**config.mk**
```make
export PLATFORM = asap7
export DESIGN_NAME = sy_htif_responder
export DESIGN_NICKNAME = d
export VERILOG_FILES = /design/src/rtl/sy_htif_responder.sv
export SDC_FILE = /design/constraint.sdc
export NUM_CORES = 1
export LEC_CHECK = 0
export BUFFER_PORTS_ARGS = -buffer_cell BUFx2_ASAP7_75t_R
export CAP_MARGIN = 20
export CORE_UTILIZATION = 52
export CORNER = WC
export DETAILED_ROUTE_END_ITERATION = 6
export GPL_TIMING_DRIVEN = 0
export HOLD_SLACK_MARGIN = 8.0
export PLACE_DENSITY = 0.79
export SLEW_MARGIN = 20
export SYNTH_ARGS = -nofsm -noshare
export SYNTH_HDL_FRONTEND = slang
export SYNTH_SLANG_ARGS = --single-unit
```
**constraint.sdc**
```tcl
# times in ps, capacitances in fF
create_clock -name clk_i -period 525 [get_ports clk_i]
set_clock_uncertainty 20 [all_clocks]
set_input_delay 105 -clock clk_i [delete_from_list [all_inputs] [get_ports clk_i]]
set_output_delay 105 -clock clk_i [all_outputs]
set_load 1 [all_outputs]
```
**src/rtl/sy_htif_responder.sv**
```systemverilog
// sy_htif_responder
// Target-side HTIF endpoint that owns the tohost/fromhost doublewords.
// Each tohost store is decoded into one of three actions:
//   - an exit request, which halts the block
//   - a console putchar, which is buffered in a small FIFO and then acknowledged
//   - an unknown command, which is only acknowledged
// Acknowledgement is written back through fromhost.
module sy_htif_responder #(
    parameter int unsigned     AWTH          = 64,
    parameter logic [AWTH-1:0] TOHOST_ADDR   = AWTH'(64'h8000_1000),
    parameter logic [AWTH-1:0] FROMHOST_ADDR = AWTH'(64'h8000_1040),
    parameter int unsigned     FIFO_DEPTH    = 4
) (
    input  logic            clk_i,
    input  logic            rst_i,
    input  logic            req_vld_i,
    output logic            req_rdy_o,
    input  logic            req_we_i,
    input  logic [AWTH-1:0] req_addr_i,
    input  logic [63:0]     req_wdata_i,
    output logic            rsp_vld_o,
    output logic [63:0]     rsp_rdata_o,
    output logic            con_vld_o,
    output logic [7:0]      con_char_o,
    input  logic            con_rdy_i,
    output logic            halt_o,
    output logic            pass_o,
    output logic [62:0]     exit_code_o
);

    localparam int unsigned    PTR_W         = (FIFO_DEPTH > 1) ? $clog2(FIFO_DEPTH) : 1;
    localparam logic [PTR_W:0] FIFO_FULL_CNT = (PTR_W + 1)'(FIFO_DEPTH);

    typedef enum logic [1:0] {
        IDLE,
        CONS,
        ACK,
        HALT
    } state_e;

    state_e          state_q;
    logic [63:0]     tohost_q;
    logic [63:0]     fromhost_q;
    logic            halt_q;
    logic            pass_q;
    logic [62:0]     exit_code_q;
    logic            rsp_vld_q;
    logic [63:0]     rsp_rdata_q;
    logic [63:0]     rsp_rdata_d;
    logic [7:0]      fifo_mem_q [FIFO_DEPTH];
    logic [PTR_W-1:0] wr_ptr_q;
    logic [PTR_W-1:0] rd_ptr_q;
    logic [PTR_W:0]  count_q;
    logic [PTR_W:0]  count_d;

    logic tohostHit;
    logic fromhostHit;
    logic reqAccept;
    logic tohostWrite;
    logic fromhostWrite;
    logic isPutchar;
    logic fifoEmpty;
    logic fifoFull;
    logic fifoPush;
    logic fifoPop;

    // Address decode, handshake, FIFO control and read-data selection for the current request
    always_comb begin
        tohostHit     = (req_addr_i == TOHOST_ADDR);
        fromhostHit   = (req_addr_i == FROMHOST_ADDR);
        // Only a tohost store is held off, and only while a command is still in flight;
        // in HALT such stores are accepted and simply dropped
        req_rdy_o     = !(((state_q == CONS) || (state_q == ACK)) && req_we_i && tohostHit);
        reqAccept     = req_vld_i && req_rdy_o;
        tohostWrite   = reqAccept && req_we_i && tohostHit && (state_q == IDLE);
        fromhostWrite = reqAccept && req_we_i && fromhostHit;
        isPutchar     = (req_wdata_i[63:56] == 8'h01) && (req_wdata_i[55:48] == 8'h01);
        fifoEmpty     = (count_q == '0);
        fifoFull      = (count_q == FIFO_FULL_CNT);
        fifoPop       = !fifoEmpty && con_rdy_i;
        // A pop in the same cycle frees the slot, so a full FIFO can still take the character
        fifoPush      = (state_q == CONS) && (!fifoFull || fifoPop);
        rsp_rdata_d   = 64'h0;
        if (reqAccept && !req_we_i) begin
            if (tohostHit) begin
                rsp_rdata_d = tohost_q;
            end else if (fromhostHit) begin
                rsp_rdata_d = fromhost_q;
            end
        end
        count_d = count_q;
        case ({fifoPush, fifoPop})
            2'b10:   count_d = count_q + (PTR_W + 1)'(1);
            2'b01:   count_d = count_q - (PTR_W + 1)'(1);
            default: count_d = count_q;
        endcase
    end

    // One-cycle response pulse for every accepted request, carrying read data sampled at acceptance
    always_ff @(posedge clk_i) begin
        if (rst_i) begin
            rsp_vld_q   <= 1'b0;
            rsp_rdata_q <= 64'h0;
        end else begin
            rsp_vld_q   <= reqAccept;
            rsp_rdata_q <= rsp_rdata_d;
        end
    end

    // Command FSM: captures tohost, decodes it, owns the exit status and the fromhost acknowledge
    always_ff @(posedge clk_i) begin
        if (rst_i) begin
            state_q     <= IDLE;
            tohost_q    <= 64'h0;
            fromhost_q  <= 64'h0;
            halt_q      <= 1'b0;
            pass_q      <= 1'b0;
            exit_code_q <= 63'h0;
        end else begin
            if (fromhostWrite) begin
                fromhost_q <= req_wdata_i;
            end
            case (state_q)
                IDLE: begin
                    if (tohostWrite) begin
                        tohost_q <= req_wdata_i;
                        // Console commands carry arbitrary character bytes, odd ones included,
                        // so the putchar pattern is recognised ahead of the exit bit
                        if (req_wdata_i == 64'h0) begin
                            state_q <= IDLE;
                        end else if (isPutchar) begin
                            state_q <= CONS;
                        end else if (req_wdata_i[0]) begin
                            state_q     <= HALT;
                            halt_q      <= 1'b1;
                            pass_q      <= (req_wdata_i == 64'h1);
                            exit_code_q <= req_wdata_i[63:1];
                        end else begin
                            state_q <= ACK;
                        end
                    end
                end
                CONS: begin
                    if (fifoPush) begin
                        state_q <= ACK;
                    end
                end
                ACK: begin
                    // The acknowledge overrides a same-cycle bus write to fromhost
                    fromhost_q <= {tohost_q[63:48], 48'h1};
                    tohost_q   <= 64'h0;
                    state_q    <= IDLE;
                end
                HALT: begin
                    state_q <= HALT;
                end
                default: begin
                    state_q <= IDLE;
                end
            endcase
        end
    end

    // Console character FIFO; storage is reset so the head reads 0 when idle after reset
    always_ff @(posedge clk_i) begin
        if (rst_i) begin
            for (int i = 0; i < FIFO_DEPTH; i++) begin
                fifo_mem_q[i] <= 8'h0;
            end
            wr_ptr_q <= '0;
            rd_ptr_q <= '0;
            count_q  <= '0;
        end else begin
            if (fifoPush) begin
                fifo_mem_q[wr_ptr_q] <= tohost_q[7:0];
                wr_ptr_q             <= wr_ptr_q + PTR_W'(1);
            end
            if (fifoPop) begin
                rd_ptr_q <= rd_ptr_q + PTR_W'(1);
            end
            count_q <= count_d;
        end
    end

    assign rsp_vld_o   = rsp_vld_q;
    assign rsp_rdata_o = rsp_rdata_q;
    assign con_vld_o   = !fifoEmpty;
    assign con_char_o  = fifo_mem_q[rd_ptr_q];
    assign halt_o      = halt_q;
    assign pass_o      = pass_q;
    assign exit_code_o = exit_code_q;

endmodule

```
==> results of run 1 <==
-- flip-flops by register name, indices dropped and copies added (netlist names), named ones only --
signal,flops
count_q,3
exit_code_o,63
fifo_mem_q,32
fromhost_q,64
halt_o,1
pass_o,1
rd_ptr_q,2
rsp_rdata_o,64
rsp_vld_o,1
state_q,2
tohost_q,64
wr_ptr_q,2
-- routing by layer --
metal | share of wire (%) | global-route usage [%] | up-vias | wire length, microns
M5 | 3.5 | 3.09 | 3 | 195
M7 | 0 | 0 | - | 0
M2 | 36 | 29.2 | 8957 | 1950
M6 | 0.018 | 0 | 0 | 1
M1 | - | - | 6539 | -
M3 | 47 | 25.8 | 1377 | 2610
M4 | 13 | 4.49 | 197 | 735
-- cells in the mapped netlist (all sizes together) --
cell type    n
OR5         20
AO221       47
AND4         6
OR4         85
AOI221       1
OA21        13
OR2          6
AND3       166
OR3         82
AND2        71
XOR2         1
NAND2       62
DFFHQN     301
OA211       57
NAND3       34
NOR3         4
AO21        81
AOI21        9
INV        223
BUF        198
OAI21       20
XNOR2        2
NOR2       122
OAI22       72
-- area by class of cell --
class | count | area share, %
timing repair buffer | 376 | 11.9
clock inverter | 1 | 0.0278
sequential | 301 | 33.5
inverter | 223 | 3.73
buffer | 197 | 7.79
clock buffer | 66 | 3.58
multi-input combinational | 962 | 37.9
tap | 148 | 1.65
-- worst paths after layout --
path,startpoint,endpoint,slack [ps],cells after the start
max,req_addr_i[48],req_rdy_o,-70,7
min,req_wdata_i[63],exit_code_o[62]$_SDFFE_PP0P_,19,3
max reg2reg,state_q[1]$_SDFFE_PP0P_,exit_code_o[10]$_SDFFE_PP0P_,-36,10
min reg2reg,fifo_mem_q[3][3]$_DFFE_PP_,fifo_mem_q[3][3]$_DFFE_PP_,59,1
-- power groups by stage --
stage | registers, mW | clock network, mW | logic, mW
3_3_place_gp | 0.554 | 0 | 0.0484
3_5_place_dp | 0.554 | 0 | 0.0486
6_report | 0.536 | 0.444 | 0.0587
4_1_cts | 0.536 | 0.445 | 0.0556
5_1_grt | 0.536 | 0.464 | 0.0606
2_1_floorplan | 0.554 | 0 | 0.0219
-- repair_timing --
item / in CTS / in global routing
setup buffers: 10 / 19
hold buffers: 64 / 0
endpoints found under the hold margin: 109 / 0
gates cloned: 2 / 11
pin swaps: 8 / 38
resized for setup: 37 / 126
setup endpoints to repair: 118 / 109
-- kinds of logic (layout without fill, tap and decap cells) --
kind of cell	count (synthesis)	in the layout	share of synthesized area, %
simple gates	658	659	29.4
xor+xnor	3	3	0.227
buf+inv	421	863	11.8
compound gates	300	300	17.0
flops	301	301	41.5
-- worst max-delay path: stages --
cell   delay (ps)
BUFx3          22
OR4x1          55
OR5x1          86
OR2x2          57
OR4x1          67
OR2x2          45
BUFx3          31
==> reports/metrics.cfg, run 1 <==
[run_status]
status = complete, but fails checks
violations = setup timing

[power_and_ir_drop]
total_power_mw = 1.04
pwr-share-seq_pct = 51.6
vdd_ir_drop_max_mv = 1.82
power_density_nw_per_um2 = 3960
clkPwrFrac_pct = 42.8
combPwrFrac_pct = 5.6
power.internal_mw = 0.814
sw_frac_of_total_pct = 21.2
netSwitchingPower_mw = 0.221
leakage_nw = 3970

[clock_network]
clock_path_buffers = 3
path_clk_slew_ps = 23
cts_max_level = 2
clk_latency_ps = 140
numClockSinks = 301
cts_buffers = 38
cts_tree = done
root_buffer = BUFx4

[synthesis]
yosysTopAreaCellShare_pct = 41.5
avgSynthCellArea_sq_um = 0.126
synth-seq-cells = 301
synth.distinct_cells = 27
yosys_warnings = 1
synth_area_leaders = DFFHQNx1 (41%), AND3x1 (6.9%), BUFx2 (5.7%)
syn-num-nets = 1816
synth-seq-area-share_pct = 41.5
synth_area_sq_um = 212
synth_area_leader_cell = DFFHQNx1
synthCells = 1683

[grt]
grt_start_max_net_pins = 12
grt_use_total_pct = 12.8
grt_pass1_vias = 15700
gr-total-overflow = 0
grt_first_pass_wirelength_microns = 8100

[drt]
final_antenna_net_count = 0
avgRoutedWirePerCell_microns = 2.42
drt_first_pass_iters = 6
drtIter0Drc = 415
drc = 0
vias = 17100
detail_route.vias_per_cell = 7.51
finalWirelength_microns = 5500

[layout]
diodes = 0
drive_gt1_share_pct = 37.7
final_cell_count_no_fill = 2274
seq_area_sq_um = 87.8
utilization_pct = 65.2
layout_commonest_cell = BUFx2
multi_input_area_sq_um = 99.3
nNetsFinal = 2232
fillers = 2003
final_area_sq_um = 262
syn_to_final_growth_pct = 24.0
final_cell_mix = BUFx2 (475), DFFHQNx1 (301), INVx1 (221)

[sta]
worst_slack_ps = -69.7
tns_ps = -2858
timing.fmax_ghz = 1.68
slew_violations = 0
fin_crit_sh_pct = 113
slew_headroom_pct = 67.2
hold_ws_ps = 19.2
hold_viol = 0
worstMarginPinSlew_ps = 105
rsz0062_at_grt = yes
setup_viol = 116
layout_min_cycle_time_ps = 595

[die]
die_area_sq_um = 492
start_util_pct = 52.6
die_h_microns = 22.2
pin_count = 273
fp.dieW_microns = 22.2
core_sq_um = 402
std_cell_rows = 74

[place]
post-place-cells = 2103
numPortBuffers = 272
place_worst_setup_slack_ps = -106
place_congestion = 0.597
place_area_sq_um = 238
dp_hpwl_microns = 3940

[worst_setup_path]
startpoint_type = input port
critical_path_required_ps = 400
setup.worst_path.end_class = output pin
cp_max_fo = 6
arrival_ps = 470
criticalPathCategory = input port to output pin

[worst_hold_path]
hold_class = input port to flip-flop

[job]
max-cap-violations = 0

Note: power is estimated with default switching activity, not from simulation.
==> run 2, diff against run 1 <==
--- a/config.mk
+++ b/config.mk
@@ -7,12 +7,12 @@
 export LEC_CHECK = 0
 export BUFFER_PORTS_ARGS = -buffer_cell BUFx2_ASAP7_75t_R
 export CAP_MARGIN = 20
-export CORE_UTILIZATION = 52
+export CORE_UTILIZATION = 62
 export CORNER = WC
 export DETAILED_ROUTE_END_ITERATION = 6
 export GPL_TIMING_DRIVEN = 0
 export HOLD_SLACK_MARGIN = 8.0
-export PLACE_DENSITY = 0.79
+export PLACE_DENSITY = 0.88
 export SLEW_MARGIN = 20
 export SYNTH_ARGS = -nofsm -noshare
 export SYNTH_HDL_FRONTEND = slang
==> constraint.sdc (replaced) <==
# times in ps, capacitances in fF
create_clock -name clk_i -period 760 [get_ports clk_i]
set_clock_uncertainty 20 [all_clocks]
set_input_delay 152 -clock clk_i [delete_from_list [all_inputs] [get_ports clk_i]]
set_output_delay 152 -clock clk_i [all_outputs]
set_load 1 [all_outputs]
==> reports/metrics.cfg, run 2 (synthesized netlist as in run 1, its figures left out) <==
[die]
die_h_microns = 20.5  ; was 22.2 microns
std_cell_rows = 68  ; was 74
pin_count = 273  ; unchanged
core_sq_um = 338  ; was 402 sq um
start_util_pct = 62.6  ; was 52.6%
die_area_sq_um = 419  ; was 492 sq um
fp.dieW_microns = 20.5  ; was 22.2 microns

[clock_network]
clk_latency_ps = 139  ; was 140 ps
cts_max_level = 2  ; unchanged
root_buffer = BUFx4  ; unchanged
cts_hold_buf = 0  ; was 64
cts_buffers = 37  ; was 38
cts_tree = done  ; unchanged
path_clk_slew_ps = 23  ; about the same
numClockSinks = 301  ; unchanged
clock_path_buffers = 3  ; unchanged

[power_and_ir_drop]
vdd_ir_drop_max_mv = 1.09  ; was 1.82 mV
power.internal_mw = 0.554  ; was 0.814 mW
leakage_nw = 3380  ; was 3970 nW
sw_frac_of_total_pct = 21.2  ; about the same
netSwitchingPower_mw = 0.150  ; was 0.221 mW
pwr-share-seq_pct = 52.4  ; was 51.6%
clkPwrFrac_pct = 42.7  ; was 42.8%
power_density_nw_per_um2 = 2890  ; was 3960 nW/um^2
combPwrFrac_pct = 4.9  ; was 5.6%

[drt]
vias = 16700  ; was 17.1k
detail_route.vias_per_cell = 7.74  ; was 7.51
drt_first_pass_iters = 4  ; was 6
drtIter0Drc = 459  ; was 415
final_antenna_net_count = 0  ; unchanged
drc = 0  ; unchanged
finalWirelength_microns = 5140  ; was 5500 microns
avgRoutedWirePerCell_microns = 2.39  ; was 2.42 microns

[sta]
worstMarginPinSlew_ps = 181  ; was 105 ps
hold_viol = 0  ; unchanged
layout_min_cycle_time_ps = 752
worst_slack_ps = 7.68  ; was -69.7 ps
rsz0062_at_grt = no  ; was yes
tns_ps = 0  ; was -2858 ps
slew_violations = 0  ; unchanged
fin_crit_sh_pct = 99.0
setup_viol = 0  ; was 116
timing.fmax_ghz = 1.33
hold_ws_ps = 31.2  ; was 19.2 ps
slew_headroom_pct = 43.3  ; was 67.2%

[worst_setup_path]
critical_path_buf_inv_count = 3  ; was 2
crit_top_cell = BUFx2
criticalPathCategory = input port to output pin  ; unchanged
critical_path_required_ps = 588  ; was 400 ps
reg2reg_depth = 8  ; was 10
startpoint_type = input port  ; unchanged
cpPeakStageDelay_ps = 87  ; was 86 ps
crit_family = simple AND/OR/NAND/NOR gates  ; unchanged
cp_slowest_cell = OR5x1  ; unchanged
arrival_ps = 580  ; was 470 ps
path_depth = 8  ; was 7
cp_max_fo = 4  ; was 6
worstPathCellList = BUFx2 > OR4x1 > OR5x1 > OR5x1 > OR4x1 > OR2x2 > BUFx2 > BUFx2  ; was BUFx3 > OR4x1 > OR5x1 > OR2x2 > OR4x1 > OR2x2 > BUFx3
setup.worst_path.end_class = output pin  ; unchanged

[run_status]
status = finished clean  ; was complete, but fails checks

[place]
post-place-cells = 2091  ; was 2103
place_worst_setup_slack_ps = 2.67  ; was -106 ps
numPortBuffers = 272  ; unchanged
place_congestion = 0.596  ; was 0.597
dp_hpwl_microns = 3820  ; was 3940 microns

[grt]
grt_use_m2_pct = 32.8  ; was 29.2%
grt_busiest_layer = M2  ; unchanged
use_m4_pct = 5.58  ; was 4.49%
grt_pass1_vias = 15400  ; was 15.7k
grt_start_max_net_pins = 12  ; unchanged
grt_first_pass_wirelength_microns = 7920  ; was 8100 microns
gr-total-overflow = 0  ; unchanged
grt_use_total_pct = 14.7  ; was 12.8%
grtUsagem3_pct = 29.5  ; was 25.8%

[layout]
drive_gt1_share_pct = 33.8  ; was 37.7%
nNetsFinal = 2127  ; was 2232
layout_commonest_cell = BUFx2  ; unchanged
utilization_pct = 72.3  ; was 65.2%
diodes = 0  ; unchanged
final_cell_count_no_fill = 2154  ; was 2274
syn_to_final_growth_pct = 15.6  ; was 24.0%
final_cell_mix = BUFx2 (445), DFFHQNx1 (301), INVx1 (223)  ; was BUFx2 (475), DFFHQNx1 (301), INVx1 (221)

[job]
max-cap-violations = 0  ; unchanged

[worst_hold_path]
hold_depth = 2  ; was 3
hold_class = input port to flip-flop  ; unchanged

==> run 2: cell count changes in the layout (fill, tap and decap cells not counted), sizes merged <==
cell,change
BUF,-108
INV,+1
NAND2,-1
==> run 2: metal layers <==
| metal | routed length (microns) | up-vias |
|---|---|---|
| M7 | 0 | - |
| M5 | 225 | 0 |
| M3 | 2440 | 1463 |
| M1 | - | 6325 |
| M4 | 801 | 225 |
| M6 | 0 | 0 |
| M2 | 1670 | 8652 |
==> run 2: per-stage QoR <==
step	power, mW	area (sq um)
after CTS	0.706	245
after global routing	0.720	245
after floorplan	0.399	212
after detailed placement	0.417	235
final	0.707	245
after global placement	0.417	235
==> run 2: final timing paths <==
check,from,end,slack (ps)
worst max register to register,state_q[1]$_SDFFE_PP0P_,exit_code_o[19]$_SDFFE_PP0P_,171
worst min register to register,fifo_mem_q[3][4]$_DFFE_PP_,fifo_mem_q[3][4]$_DFFE_PP_,58
worst min-delay path,req_vld_i,rsp_vld_o$_SDFF_PP0_,31
worst max-delay path,req_addr_i[21],req_rdy_o,8
==> run 2: repair_timing <==
item,4_1_cts,5_1_grt
setup endpoints to repair,0,1
setup buffers,0,0
resized for setup,0,0
==> run 2: power groups by stage <==
stage	Sequential (mW)	Clock [mW]	Combinational, mW
6_report	0.370	0.302	0.0347
5_1_grt	0.370	0.314	0.0358
4_1_cts	0.371	0.301	0.0342
3_5_place_dp	0.383	0	0.0341
3_3_place_gp	0.383	0	0.0337
2_1_floorplan	0.383	0	0.0157
==> run 2: final cells by class <==
cell class,instances,area (sq um)
clock buffer,61,9.07
clock inverter,2,0.146
tap,136,3.97
fill,1664,93.5
sequential,301,87.8
buffer,198,15.3
inverter,223,9.75
timing repair buffer,272,19.8
multi-input combinational,961,98.7
==> run 3, diff against run 2 <==
--- a/config.mk
+++ b/config.mk
@@ -12,6 +12,7 @@
 export DETAILED_ROUTE_END_ITERATION = 6
 export GPL_TIMING_DRIVEN = 0
 export HOLD_SLACK_MARGIN = 8.0
+export MAX_ROUTING_LAYER = M5
 export PLACE_DENSITY = 0.88
 export SLEW_MARGIN = 20
 export SYNTH_ARGS = -nofsm -noshare
==> reports/metrics.cfg, run 3 (synthesized netlist as in run 1, its figures left out) <==
[run_status]
status = finished clean  ; unchanged

[clock_network]
clock_path_buffers = 3  ; unchanged
cts_max_level = 2  ; unchanged
root_buffer = BUFx4  ; unchanged
cts_hold_buf = 0  ; unchanged
clk_latency_ps = 139  ; about the same
cts_buffers = 37  ; unchanged
cts_tree = done  ; unchanged
numClockSinks = 301  ; unchanged
cts_setup_buffers = 0  ; unchanged
path_clk_slew_ps = 23  ; about the same
cts_resized = 0  ; unchanged

[drt]
vias = 16600  ; was 16.7k
finalWirelength_microns = 5150  ; was 5140 microns
drt_first_pass_iters = 4  ; unchanged
detail_route.vias_per_cell = 7.73  ; was 7.74
drc = 0  ; unchanged
drtIter0Drc = 411  ; was 459
final_antenna_net_count = 0  ; unchanged
avgRoutedWirePerCell_microns = 2.39  ; about the same

[sta]
layout_min_cycle_time_ps = 751  ; was 752 ps
worstMarginPinSlew_ps = 182  ; was 181 ps
setup_viol = 0  ; unchanged
slew_violations = 0  ; unchanged
hold_viol = 0  ; unchanged
hold_ws_ps = 31.0  ; was 31.2 ps
tns_ps = 0  ; unchanged
rsz0062_at_grt = no  ; unchanged
timing.fmax_ghz = 1.33  ; about the same
fin_crit_sh_pct = 98.9  ; was 99.0%
slew_headroom_pct = 43.1  ; was 43.3%

[grt]
grt_pass1_vias = 15500  ; was 15.4k
gr-total-overflow = 0  ; unchanged
grt_start_max_net_pins = 12  ; unchanged
grt_use_total_pct = 19.1  ; was 14.7%
grt_first_pass_wirelength_microns = 7900  ; was 7920 microns

[place]
place_area_sq_um = 235  ; unchanged
numPortBuffers = 272  ; unchanged
dp_hpwl_microns = 3820  ; unchanged
place_congestion = 0.681  ; was 0.596

[die]
die_area_sq_um = 419  ; unchanged
start_util_pct = 62.6  ; unchanged
fp.dieW_microns = 20.5  ; unchanged
core_sq_um = 338  ; unchanged
die_h_microns = 20.5  ; unchanged
std_cell_rows = 68  ; unchanged
pin_count = 273  ; unchanged

[layout]
nNetsFinal = 2127  ; unchanged
layout_commonest_cell = BUFx2  ; unchanged
drive_gt1_share_pct = 33.8  ; unchanged
utilization_pct = 72.3  ; unchanged
syn_to_final_growth_pct = 15.6  ; unchanged
final_area_sq_um = 245  ; unchanged
fillers = 1664  ; unchanged
final_cell_mix = BUFx2 (445), DFFHQNx1 (301), INVx1 (223)  ; unchanged
diodes = 0  ; unchanged

[worst_setup_path]
cpPeakStageDelay_ps = 87  ; about the same
arrival_ps = 579  ; was 580 ps
critical_path_buf_inv_count = 3  ; unchanged
crit_top_cell = BUFx2  ; unchanged
setup.worst_path.end_class = output pin  ; unchanged
criticalPathCategory = input port to output pin  ; unchanged
cp_slowest_cell = OR5x1  ; unchanged
startpoint_type = input port  ; unchanged
r2r_slack_ps = 175  ; was 171 ps
cp_max_fo = 4  ; unchanged
critical_path_required_ps = 588  ; about the same
worstPathCellList = BUFx2 > OR4x1 > OR5x1 > OR5x1 > OR4x1 > OR2x2 > BUFx2 > BUFx2  ; unchanged
crit_family = simple AND/OR/NAND/NOR gates  ; unchanged

[power_and_ir_drop]
pwr-share-seq_pct = 52.3  ; was 52.4%
netSwitchingPower_mw = 0.150  ; about the same
clkPwrFrac_pct = 42.7  ; about the same
sw_frac_of_total_pct = 21.2  ; about the same
combPwrFrac_pct = 4.9  ; about the same
power.internal_mw = 0.554  ; about the same
leakage_nw = 3380  ; unchanged
power_density_nw_per_um2 = 2890  ; about the same
vdd_ir_drop_max_mv = 1.09  ; about the same

[job]
max-cap-violations = 0  ; unchanged

[worst_hold_path]
hold_class = input port to flip-flop  ; unchanged

==> run 3: power groups by stage <==
stage	Clock [mW]	Combinational, mW	Sequential [mW]
after floorplan	0	0.0157	0.383
after global placement	0	0.0337	0.383
after detailed placement	0	0.0341	0.383
after CTS	0.301	0.0342	0.371
after global routing	0.314	0.0358	0.370
final	0.303	0.0347	0.371
==> run 3: path summary, 6_finish.rpt <==
path	from	to	cells past startpoint
min reg2reg	fifo_mem_q[3][4]$_DFFE_PP_	fifo_mem_q[3][4]$_DFFE_PP_	1
max reg2reg	state_q[1]$_SDFFE_PP0P_	exit_code_o[18]$_SDFFE_PP0P_	8
min	req_vld_i	rsp_vld_o$_SDFF_PP0_	2
max	req_addr_i[21]	req_rdy_o	8
==> run 3: layer usage <==
metal  track usage, %  part of all wire (%)  routed length (microns)  vias up
M1                  -                     -                        -     6325
M2               33.4                    33                     1720     8654
M3               29.5                    47                     2440     1439
M4               4.87                    15                      749      222
M5               3.95                   4.5                      232        0
M6                  -                     0                        0        0
M7                  -                     0                        0        -
==> run 3: through the flow <==
step	power (mW)	std cells	worst slack [ps]
detailed placement	0.417	2091	2.64
global route	0.720	2154	6.20
CTS	0.706	2154	3.12
global placement	0.417	2091	6.63
floorplan	0.399	1683	88.2
finish	0.708	2154	8.65
==> run 3: final cells by class <==
cell class	count	area [sq um]	share of cell area [%]
Buffer	198	15.3	6.26
Clock buffer	61	9.07	3.71
Clock inverter	2	0.146	0.0596
Inverter	223	9.75	3.99
Multi-Input combinational cell	961	98.7	40.4
Sequential cell	301	87.8	35.9
Tap cell	136	3.97	1.62
Timing Repair Buffer	272	19.8	8.11
